**config.mk**
```make
export PLATFORM = asap7
export DESIGN_NAME = dm_access_unit
export DESIGN_NICKNAME = d
export VERILOG_FILES = /design/src/rtl/dm_pkg.sv /design/src/rtl/dm_lane_merge.sv /design/src/rtl/dm_access_unit.sv
export SDC_FILE = /design/constraint.sdc
export NUM_CORES = 1
export LEC_CHECK = 0
export CORE_MARGIN = 2.5
export CORE_UTILIZATION = 55
export CORNER = TC
export DETAILED_ROUTE_END_ITERATION = 8
export DONT_BUFFER_PORTS = 1
export PLACE_DENSITY = 0.76
export SLEW_MARGIN = 30
export SYNTH_ARGS = -nofsm -noshare
export SYNTH_HDL_FRONTEND = slang
export SYNTH_SLANG_ARGS = --single-unit
```
**constraint.sdc**
```tcl
# times in ps, capacitances in fF
create_clock -name clk -period 290 [get_ports clk]
set_clock_uncertainty 10 [all_clocks]
set_input_delay 0 -clock clk [delete_from_list [all_inputs] [get_ports clk]]
set_output_delay 0 -clock clk [all_outputs]
set_load 2 [all_outputs]
```
**src/rtl/dm_pkg.sv**
```systemverilog
// Shared encodings for the data-memory access unit: op fields, sizes, FSM states.
package dm_pkg;

    localparam int DM_NMEM     = 256;
    localparam int OP_STORE    = 3;
    localparam int OP_UNSIGNED = 2;

    typedef enum logic [1:0] {
        SZ_BYTE = 2'b00,
        SZ_HALF = 2'b01,
        SZ_WORD = 2'b10,
        SZ_ILL  = 2'b11
    } dm_size_e;

    typedef enum logic [2:0] {
        ST_IDLE,
        ST_RD_REQ,
        ST_RD_DATA,
        ST_WR,
        ST_DONE
    } dm_state_e;

endpackage

```
**src/rtl/dm_lane_merge.sv**
```systemverilog
// Little-endian lane handling: merges store data into an old word and
// extracts/extends a load value from the same word.
module dm_lane_merge
    import dm_pkg::*;
(
    input  logic [31:0] old_word,
    input  logic [31:0] new_data,
    input  dm_size_e    size,
    input  logic [1:0]  offset,
    input  logic        is_unsigned,
    output logic [31:0] merged,
    output logic [31:0] load_val
);

    logic [7:0]  byte_sel;
    logic [15:0] half_sel;

    always_comb begin
        merged   = old_word;
        load_val = old_word;
        byte_sel = old_word[{offset, 3'b000} +: 8];
        half_sel = old_word[{offset[1], 4'b0000} +: 16];
        case (size)
            SZ_BYTE: begin
                merged[{offset, 3'b000} +: 8] = new_data[7:0];
                load_val = is_unsigned ? {24'h0, byte_sel} : {{24{byte_sel[7]}}, byte_sel};
            end
            SZ_HALF: begin
                merged[{offset[1], 4'b0000} +: 16] = new_data[15:0];
                load_val = is_unsigned ? {16'h0, half_sel} : {{16{half_sel[15]}}, half_sel};
            end
            default: begin
                merged   = new_data;
                load_val = old_word;
            end
        endcase
    end

endmodule

```
**src/rtl/dm_access_unit.sv**
```systemverilog
// MEM-stage initiator for the word-addressed data memory: byte/half/word
// loads and stores, sub-word stores done as read-modify-write.
module dm_access_unit
    import dm_pkg::*;
#(
    parameter int NMEM = DM_NMEM,
    parameter int AW   = 8
) (
    input  logic          clk,
    input  logic          rst_n,
    input  logic          req_valid,
    output logic          req_ready,
    input  logic [3:0]    req_op,
    input  logic [31:0]   req_addr,
    input  logic [31:0]   req_wdata,
    output logic          resp_valid,
    output logic [31:0]   resp_rdata,
    output logic          resp_err,
    output logic [AW-1:0] dm_addr,
    output logic          dm_ctrl_r,
    output logic          dm_ctrl_w,
    output logic [31:0]   dm_wdata,
    input  logic [31:0]   dm_rdata
);

    localparam logic [31:0] NMEM_W = 32'(NMEM);

    dm_state_e     state_q, state_d;
    logic          store_q, store_d;
    logic          uns_q, uns_d;
    dm_size_e      size_q, size_d;
    logic [1:0]    off_q, off_d;
    logic [31:0]   wdata_q, wdata_d;
    logic          resp_valid_q, resp_valid_d;
    logic          resp_err_q, resp_err_d;
    logic [31:0]   resp_rdata_q, resp_rdata_d;
    logic [AW-1:0] dm_addr_q, dm_addr_d;
    logic          dm_ctrl_r_q, dm_ctrl_r_d;
    logic          dm_ctrl_w_q, dm_ctrl_w_d;
    logic [31:0]   dm_wdata_q, dm_wdata_d;

    dm_size_e      req_size;
    logic          acc_err;
    logic [31:0]   merged_word;
    logic [31:0]   load_val;

    dm_lane_merge u_lane_merge (
        .old_word    (dm_rdata),
        .new_data    (wdata_q),
        .size        (size_q),
        .offset      (off_q),
        .is_unsigned (uns_q),
        .merged      (merged_word),
        .load_val    (load_val)
    );

    // The word-index bound also covers every address bit above the dm index.
    always_comb begin
        req_size = dm_size_e'(req_op[1:0]);
        acc_err  = (req_size == SZ_ILL)
                 | ((req_size == SZ_HALF) && req_addr[0])
                 | ((req_size == SZ_WORD) && (req_addr[1:0] != 2'b00))
                 | ({2'b00, req_addr[31:2]} >= NMEM_W);
    end

    always_comb begin
        state_d      = state_q;
        store_d      = store_q;
        uns_d        = uns_q;
        size_d       = size_q;
        off_d        = off_q;
        wdata_d      = wdata_q;
        resp_valid_d = 1'b0;
        resp_err_d   = 1'b0;
        resp_rdata_d = resp_rdata_q;
        dm_addr_d    = dm_addr_q;
        dm_ctrl_r_d  = 1'b0;
        dm_ctrl_w_d  = 1'b0;
        dm_wdata_d   = dm_wdata_q;
        case (state_q)
            ST_IDLE: begin
                if (req_valid) begin
                    store_d   = req_op[OP_STORE];
                    uns_d     = req_op[OP_UNSIGNED];
                    size_d    = req_size;
                    off_d     = req_addr[1:0];
                    wdata_d   = req_wdata;
                    dm_addr_d = req_addr[AW+1:2];
                    if (acc_err) begin
                        state_d      = ST_DONE;
                        resp_valid_d = 1'b1;
                        resp_err_d   = 1'b1;
                        resp_rdata_d = 32'h0;
                    end else if (req_op[OP_STORE] && (req_size == SZ_WORD)) begin
                        state_d     = ST_WR;
                        dm_ctrl_w_d = 1'b1;
                        dm_wdata_d  = req_wdata;
                    end else begin
                        state_d     = ST_RD_REQ;
                        dm_ctrl_r_d = 1'b1;
                    end
                end
            end
            ST_RD_REQ: state_d = ST_RD_DATA;
            ST_RD_DATA: begin
                if (store_q) begin
                    state_d     = ST_WR;
                    dm_ctrl_w_d = 1'b1;
                    dm_wdata_d  = merged_word;
                end else begin
                    state_d      = ST_DONE;
                    resp_valid_d = 1'b1;
                    resp_rdata_d = load_val;
                end
            end
            ST_WR: begin
                state_d      = ST_DONE;
                resp_valid_d = 1'b1;
                resp_rdata_d = 32'h0;
            end
            default: state_d = ST_IDLE;
        endcase
    end

    always_ff @(posedge clk or negedge rst_n) begin
        if (!rst_n) begin
            state_q      <= ST_IDLE;
            store_q      <= 1'b0;
            uns_q        <= 1'b0;
            size_q       <= SZ_BYTE;
            off_q        <= 2'b00;
            wdata_q      <= 32'h0;
            resp_valid_q <= 1'b0;
            resp_err_q   <= 1'b0;
            resp_rdata_q <= 32'h0;
            dm_addr_q    <= '0;
            dm_ctrl_r_q  <= 1'b0;
            dm_ctrl_w_q  <= 1'b0;
            dm_wdata_q   <= 32'h0;
        end else begin
            state_q      <= state_d;
            store_q      <= store_d;
            uns_q        <= uns_d;
            size_q       <= size_d;
            off_q        <= off_d;
            wdata_q      <= wdata_d;
            resp_valid_q <= resp_valid_d;
            resp_err_q   <= resp_err_d;
            resp_rdata_q <= resp_rdata_d;
            dm_addr_q    <= dm_addr_d;
            dm_ctrl_r_q  <= dm_ctrl_r_d;
            dm_ctrl_w_q  <= dm_ctrl_w_d;
            dm_wdata_q   <= dm_wdata_d;
        end
    end

    assign req_ready  = (state_q == ST_IDLE);
    assign resp_valid = resp_valid_q;
    assign resp_err   = resp_err_q;
    assign resp_rdata = resp_rdata_q;
    assign dm_addr    = dm_addr_q;
    assign dm_ctrl_r  = dm_ctrl_r_q;
    assign dm_ctrl_w  = dm_ctrl_w_q;
    assign dm_wdata   = dm_wdata_q;

endmodule

```
==> results of run 1 <==
-- cells in the mapped netlist --
cell type      n
AOI22x1        1
OR3x1          4
AND2x2        18
BUFx2         68
NOR3x1         1
AO222x2        7
OA31x2        16
BUFx3          6
OR4x1          8
OA21x2        29
OA211x2       81
AND3x1        68
AO221x1        8
TIEHIx1        1
OR2x2         35
AOI21x1       17
DFFASRHQNx1  117
OA22x2        14
OR5x1          1
NOR2x1        13
BUFx4f         1
AND4x1         1
AO21x1       114
AO32x1         1
OR4x2          1
INVx1        111
NAND2x1        6
AO22x1        15
OAI21x1        4
AO31x2        25
BUFx6f         2
AO211x2        8
-- through the flow --
stage / util [%] / total power, uW / cells / TNS, ps / hold WS [ps]
global placement: 59.4 / 639 / 986 / 0 / -25.6
CTS: 69.5 / 1220 / 1223 / 0 / -62.8
floorplan: - / 607 / 918 / -48.3 / -31.2
finish: 77.0 / 1280 / 1425 / -0.0351 / -5.66
global route: 77.0 / 1310 / 1425 / -16.2 / -0.942
detailed placement: 59.4 / 640 / 986 / 0 / -25.4
-- path summary, 6_finish.rpt --
kind	from	slack, ps	cells after the start	to
max	state_q[2]	-0.04	5	wdata_q[3]
min	rst_n	-6	6	resp_rdata[18]
max reg2reg	state_q[2]	-0.04	5	wdata_q[3]
min reg2reg	wdata_q[28]	62	2	wdata_q[28]
max in group asynchronous	rst_n	174	6	wdata_q[25]
min in group clk	dm_rdata[3]	2	6	dm_wdata[3]
-- registers in the layout, summed over array words and instances (netlist names) --
name	flops
store_q	1
size_q	2
dm_wdata	32
off_q	2
dm_ctrl_w	1
resp_valid	1
state_q	3
dm_addr	8
wdata_q	32
dm_ctrl_r	1
resp_err	1
uns_q	1
resp_rdata	32
-- final cells by class --
type / instances / area [um^2] / area share [%]
sequential: 117 / 44.4 / 28.9
tie: 117 / 5.12 / 3.33
inverter: 111 / 4.87 / 3.17
tap: 104 / 3.03 / 1.98
multi-input combinational: 496 / 56.6 / 36.9
clock buffer: 24 / 4.34 / 2.83
timing repair buffer: 449 / 34.6 / 22.5
clock inverter: 7 / 0.539 / 0.352
-- logic make-up after synthesis --
logic type             after synthesis
AO/OA/AOI/OAI                      340
buffers and inverters              188
flip-flops                         117
other                                1
AND/OR/NAND/NOR                    156
-- report_power, final --
| part | internal (uW) | switching (uW) | total (uW) |
|---|---|---|---|
| sequential | 341 | 15.5 | 357 |
| combinational | 198 | 209 | 407 |
| clock | 311 | 207 | 518 |
| total | 851 | 431 | 1280 |
-- routing by layer --
metal / vias to the layer above / track usage [%] / routed length [um]
M1: 3759 / - / -
M2: 5645 / 22.1 / 1040
M3: 1168 / 21.8 / 1910
M4: 163 / 5.44 / 645
M5: 0 / 3.09 / 196
M6: 0 / 0 / 0
M7: - / 0 / 0
-- worst max-delay path, stage by stage, from the launching register on --
cell and delay, ps:
DFFASRHQNx1 70, AND3x1 40, BUFx3 56, AND3x1 39, BUFx2 21, AO21x1 16
-- repair_timing --
action | CTS | global route
pin swaps | 0 | 3
hold buffers | 206 | 199
gates cloned | 0 | 0
setup buffers | 0 | 3
hold endpoints to repair | 234 | 101
endpoints found under the setup margin | 6 | 29
==> results.cfg, run 1 <==
[outcome]
run_status = complete, but fails checks
violations = negative hold slack, negative setup slack

[synth]
syn_inst = 802
yosys_warnings = 1
synth.avg_cell_area_um2 = 0.139
yosys.area.top_type = DFFASRHQNx1
ys_seq_area_share_pct = 39.7
synth-xor-area-share_pct = 0
synth-adder-area-share_pct = 0
syn_area_um2 = 112
yosys-top-cells-area = DFFASRHQNx1 40%, AO21x1 8.9%, OA211x2 8.5%, AND3x1 5.3%, AO31x2 5.2%
yosys.area_share.simple_pct = 12.4
synthDistinctLibCells = 32
synth_compound_area_share_pct = 38.2
yosys_register_bits = 117
yosysTopAreaCellShare_pct = 39.7
synth_comb_area_leader = compound AO/OA/AOI/OAI gates

[timing]
max_freq_ghz = 3.45
whs_ps = -5.66
finalCriticalPeriod_ps = 290
rsz0062_at_grt = yes
slew_viol_final = 0
hold_viol_final = 3
worst_pin_slew_ps = 261
setup_viol = 1
slew_headroom_pct = 18.4
period_share_pct = 100
fin_ws_ps = -0.0351

[hold_path]
hp-class = in -> async

[place]
place_ws_ps = 1.84
placed_area_um2 = 118
dp_hpwl_um = 2360
place_congestion = 0.580
io_buffers = 0

[setup_path]
worstPathRequired_ps = 343
crit_fanout = 38
worst_setup_path_end_kind = flip-flop
critPathKind = reg -> reg
cp-start-kind = flip-flop
cp_data_arrival_time_ps = 343

[global_routing]
grt_pass1_wl_um = 4960
grt_pass1_vias = 8538
grt_max_degree = 118
grt.total_usage_pct = 10.7
overflow = 0

[route]
vias_per_cell = 7.53
via_count = 10735
drt_iter0_markers = 465
ant_nets = 0
dr.pass1.iters = 4
avgRoutedWirePerCell_um = 2.66
post-route-drc-count = 0
routed_wl_um = 3790

[floorplan]
ios = 180
initial_utilization_pct = 56.0
design.core.area_um2 = 199
die_w_um = 19.3
die_height_um = 19.3
rows = 52
die-area_um2 = 371

[pwr]
vdd_ir_drop_max_mv = 3.83
leakage_uw = 0.122
p_per_area_mw_per_mm2 = 8360

[finish]
final_common_cell = BUFx2
final_cell_area_um2 = 153
drive_gt1_share_pct = 54.2
layout_common_cells = 406 x BUFx2, 117 x DFFASRHQNx1, 117 x TIEHIx1, 114 x AO21x1, 110 x INVx1
fillCellCount = 858
nNetsFinal = 1412
areaGrowthSynthToFinish_pct = 37.3
antenna_cells = 0

[clocking]
cts_root_buf = BUFx4
cts_max_path_buffers = 2
worstSkewPairLatency_ps = 84
cts.sinks = 117
cts_tree = built
path_clk_slew_ps = 14
cts_buffers = 17
cts_htree_levels = 4

[flow_run]
maxCapViolCount = 0
No activity file was read; power rests on OpenSTA's default activity.
==> inputs of run 2 (changes only) <==
--- a/config.mk
+++ b/config.mk
@@ -10,7 +10,7 @@
 export CORNER = TC
 export DETAILED_ROUTE_END_ITERATION = 8
 export DONT_BUFFER_PORTS = 1
-export PLACE_DENSITY = 0.76
+export PLACE_DENSITY = 0.73
 export SLEW_MARGIN = 30
 export SYNTH_ARGS = -nofsm -noshare
 export SYNTH_HDL_FRONTEND = slang
==> constraint.sdc (replaced) <==
# times in ps, capacitances in fF
create_clock -name clk -period 330 [get_ports clk]
set_clock_uncertainty 10 [all_clocks]
set_input_delay 0 -clock clk [delete_from_list [all_inputs] [get_ports clk]]
set_output_delay 0 -clock clk [all_outputs]
set_load 2 [all_outputs]
==> run 2 against run 1 <==
  * The run now ends clean
  * Via count is 1.6% higher
  * Clock power is 4.8% lower
  * Core utilization increased by 0.48 points
  * Total power down 8.0%
  * Combinational power fell by 8.6%
  * Worst setup slack gained 0.85 ps
  * Die area stayed put
==> results.cfg, run 2 (synthesized netlist as in run 1, its figures left out) <==
[outcome]
run_status = finished clean

[pwr]
vdd_ir_drop_max_mv = 3.56
leakage_uw = 0.121
p_per_area_mw_per_mm2 = 7640

[finish]
fin_cells = 1438
antenna_cells = 0
layout_common_cells = 431 x BUFx2, 117 x DFFASRHQNx1, 117 x TIEHIx1, 114 x AO21x1, 109 x INVx1
areaGrowthSynthToFinish_pct = 38.2
final_common_cell = BUFx2
nNetsFinal = 1424
drive_gt1_share_pct = 54.7

[route]
drt_iter0_markers = 391
routed_wl_um = 3840
post-route-drc-count = 0
vias_per_cell = 7.58
ant_nets = 0
dr.pass1.iters = 4
avgRoutedWirePerCell_um = 2.67
via_count = 10904

[global_routing]
grt.total_usage_pct = 10.9
overflow = 0
grt_pass1_vias = 8798
grt_max_degree = 118
grt_pass1_wl_um = 5030

[place]
dp_hpwl_um = 2350
io_buffers = 0
place_congestion = 0.559
place_ws_ps = 23.2
placed_cells = 975

[timing]
worst_pin_slew_ps = 167
fin_ws_ps = 0.816
period_share_pct = 99.8
slew_headroom_pct = 47.7
hold_viol_final = 0
whs_ps = 2.73
max_freq_ghz = 3.04
setup_viol = 0
slew_viol_final = 0
finalCriticalPeriod_ps = 329

[clocking]
cts_htree_levels = 4
cts_tree = built
cts.sinks = 117
cts_max_path_buffers = 2
cts_buffers = 17
cts_root_buf = BUFx4
path_clk_slew_ps = 15
worstSkewPairLatency_ps = 90

[setup_path]
timing.rr.start = state_q[1]
critPathKind = reg -> reg
setup.worst_path.start = state_q[1]
worstPathRequired_ps = 397
cp_data_arrival_time_ps = 396
worst_setup_path_end_kind = flip-flop
cp-start-kind = flip-flop
crit_fanout = 34

[floorplan]
rows = 52
design.core.area_um2 = 199
initial_utilization_pct = 56.0
die_w_um = 19.3
ios = 180
die-area_um2 = 371
die_height_um = 19.3

[hold_path]
hp-class = in -> reg
holdCritStartpoint = req_addr[21]

[flow_run]
maxCapViolCount = 0
## run 2: changes by cell type in the layout (fill, tap and decap cells not counted)
cell    change
BUFx10      +2
INVx3       -1
BUFx24      +1
BUFx6f      -7
INVx2       +1
INVx4       -1
BUFx4f      -1
BUFx2      +25
BUFx3       -5
INVx1       -1
## run 2: what timing repair did
action,CTS,global route
setup endpoints to repair,0,4
hold buffers,203,227
setup buffers,0,0
hold endpoints to repair,234,142
## run 2: power breakdown
part	internal, uW	total, uW	leakage (uW)	switching [uW]
Sequential	300	315	0.0180	14.8
Combinational	184	372	0.0958	187
Clock	310	493	0.00766	183
## run 2: layout make-up
class / instances / area (um^2)
Multi-Input combinational cell: 496 / 56.6
Fill cell: 868 / 45.0
Sequential cell: 117 / 44.4
Timing Repair Buffer: 461 / 35.1
Tie cell: 117 / 5.12
Clock buffer: 27 / 4.96
Inverter: 111 / 4.88
Tap cell: 104 / 3.03
Clock inverter: 5 / 0.379
## run 2: worst paths after layout
check	endpoint	slack, ps	cells after the start
worst max-delay path	dm_wdata[31]	0.8	6
worst max register to register	dm_wdata[31]	0.8	6
worst min register to register	wdata_q[25]	79	3
worst min-delay path	dm_ctrl_r	3	6
min in group asynchronous	resp_rdata[22]	4	7
max in group asynchronous	wdata_q[14]	179	8
## run 2: stage by stage
stage | cell area, um^2 | setup TNS [ps] | total power, uW | util (%)
final | 154 | 0 | 1180 | 77.4
after global routing | 154 | -13.4 | 1210 | 77.4
after CTS | 137 | 0 | 1110 | 68.9
after detailed placement | 117 | 0 | 555 | 58.7
after global placement | 117 | 0 | 552 | 58.6
after floorplan | 117 | 0 | 533 | -
## run 2: critical path: stages (launching register included)
cell and delay (ps):
DFFASRHQNx1 65, INVx1 29, AND3x1 47, NAND2x1 20, BUFx3 41, OA211x2 62, AO21x1 24
## run 2: metal layers
layer,vias up,routed length (um),GRT usage (%)
M7,-,0,0
M6,0,0,0
M5,0,254,4.66
M4,203,615,5.37
M3,1224,1930,21.9
M2,5693,1040,21.5
M1,3784,-,-
==> inputs of run 3 (changes only) <==
--- a/config.mk
+++ b/config.mk
@@ -5,7 +5,6 @@
 export SDC_FILE = /design/constraint.sdc
 export NUM_CORES = 1
 export LEC_CHECK = 0
-export CORE_MARGIN = 2.5
 export CORE_UTILIZATION = 55
 export CORNER = TC
 export DETAILED_ROUTE_END_ITERATION = 8
==> run 3 against run 2 <==
  * The flow now finishes with violations (negative hold slack, max-slew violations)
  * Die area shrank 29%
  * Global-route usage grew 2.5 points
  * Cell area shrank 1.1%
  * Clock-buffer cell count shrank 1
  * First-iteration DRC count shrank 33%
  * Final cell count shrank 1.4%
  * Wire length shrank 12%
  * Worst setup slack gained 1.5 ps
  * Largest power group unchanged
  * Highest routed layer unchanged
==> results.cfg, run 3 (synthesized netlist as in run 1, its figures left out) <==
[outcome]
run_status = complete, but fails checks
violations = negative hold slack, max-slew violations

[clocking]
worstSkewPairLatency_ps = 85
cts_buffers = 17
path_clk_slew_ps = 14
cts_max_path_buffers = 2
cts_tree = built
cts_htree_levels = 4
cts.sinks = 117
cts_root_buf = BUFx4

[finish]
nNetsFinal = 1406
final_cell_area_um2 = 153
fillCellCount = 878
final_common_cell = BUFx2
drive_gt1_share_pct = 53.9
seq_area_um2 = 44.4
areaGrowthSynthToFinish_pct = 36.7
multi_input_area_um2 = 56.6
antenna_cells = 0
layout_common_cells = 411 x BUFx2, 117 x DFFASRHQNx1, 117 x TIEHIx1, 114 x AO21x1, 110 x INVx1

[route]
drt_iter0_markers = 262
post-route-drc-count = 0
avgRoutedWirePerCell_um = 2.39
ant_nets = 0
dr.pass1.iters = 4
routed_wl_um = 3390
via_count = 10611
vias_per_cell = 7.48

[timing]
slew_headroom_pct = -4.60
rsz0062_at_grt = no
period_share_pct = 99.3
slew_viol_final = 36
hold_viol_final = 13
finalCriticalPeriod_ps = 328
worst_pin_slew_ps = 335
setup_viol = 0
tns_ps = 0
max_freq_ghz = 3.05
whs_ps = -7.07

[floorplan]
rows = 52
die-area_um2 = 264
die_height_um = 16.3
design.core.area_um2 = 199
initial_utilization_pct = 56.0
ios = 180
die_w_um = 16.3

[global_routing]
overflow = 0
grt_max_degree = 118
grt_pass1_vias = 8444
grt.busiest_layer = M2
grt.total_usage_pct = 13.4
use_m4_pct = 5.46
grtUsagem3_pct = 27.7
grt_pass1_wl_um = 4500
grt_util_m2_pct = 29.6

[pwr]
power_frac_seq_pct = 26.8
vdd_ir_drop_max_mv = 3.88
sw_frac_of_total_pct = 31.9
comb_power_share_pct = 30.7
p_clk_share_pct = 42.5
p_per_area_mw_per_mm2 = 7720
leakage_uw = 0.120
internal_power_uw = 803
power.switching_uw = 376

[place]
dp_hpwl_um = 2090
io_buffers = 0
placed_area_um2 = 117
place_congestion = 0.582

[setup_path]
timing.rr.end = dm_wdata[25]
reg2reg_depth = 6
timing.rr.start = off_q[1]
reg2reg_slack_ps = 2
cp-start-kind = flip-flop
worst_setup_path_end_kind = flip-flop
critPathKind = reg -> reg
crit_fanout = 15
worstPathRequired_ps = 383
cp_data_arrival_time_ps = 381

[flow_run]
maxCapViolCount = 0

[hold_path]
hp-class = in -> async
run 3: cell count changes in the layout (fill, tap and decap cells not counted), moves of 2 or more:
cell,before,now
BUFx2,431,411
INVx3,4,1
BUFx6f,8,6
INVx4,1,3
run 3: critical path, stage by stage (launching register included):
cell,delay [ps]
DFFASRHQNx1,63
INVx1,50
AND3x1,77
AO222x2,44
OA22x2,23
BUFx2,19
AO21x1,19
run 3: worst max-delay path by stage:
stage,slack [ps],end,cells past startpoint,from
final,2,dm_wdata[25],6,off_q[1]
after CTS,10,resp_rdata[31],7,off_q[1]
after global placement,34,resp_rdata[31],6,off_q[1]
after floorplan,20,resp_rdata[30],9,off_q[1]
after global routing,0.3,dm_wdata[25],6,off_q[1]
after detailed placement,27,dm_wdata[1],6,state_q[1]
run 3: final cells by class:
| cell class | count | share of cell area, % |
|---|---|---|
| Timing Repair Buffer | 443 | 21.8 |
| Clock buffer | 26 | 3.35 |
| Clock inverter | 4 | 0.220 |
| Multi-Input combinational cell | 496 | 37.1 |
| Sequential cell | 117 | 29.0 |
| Inverter | 111 | 3.19 |
| Tap cell | 104 | 1.99 |
| Tie cell | 117 | 3.35 |
run 3: power by group through the flow:
stage,sequential [uW],clock [uW],combinational (uW)
3_5_place_dp,321,0,232
6_report,316,501,362
4_1_cts,315,499,300
3_3_place_gp,320,0,231
2_1_floorplan,317,0,216
5_1_grt,316,515,373
run 3: metal layers:
metal / wire length, um / vias up
M7: 0 / -
M6: 0 / 0
M5: 126 / 0
M4: 544 / 132
M3: 1740 / 1147
M2: 976 / 5586
M1: - / 3746
run 3: metrics by stage:
step	hold slack (ps)	total power [uW]	worst slack [ps]	utilization, %	cells
final	-7.07	1180	2.32	76.6	1418
after global routing	0.288	1200	0.271	76.6	1418
after CTS	-67.4	1110	10.3	68.9	1208
after detailed placement	-26.9	553	26.8	58.7	975
after global placement	-26.6	551	34.4	58.7	975
after floorplan	-31.2	533	20.0	-	918
run 3: repair_timing:
item,CTS,global route
setup endpoints to repair,0,2
endpoints found under the hold margin,234,116
setup buffers,0,0
hold buffers,203,210
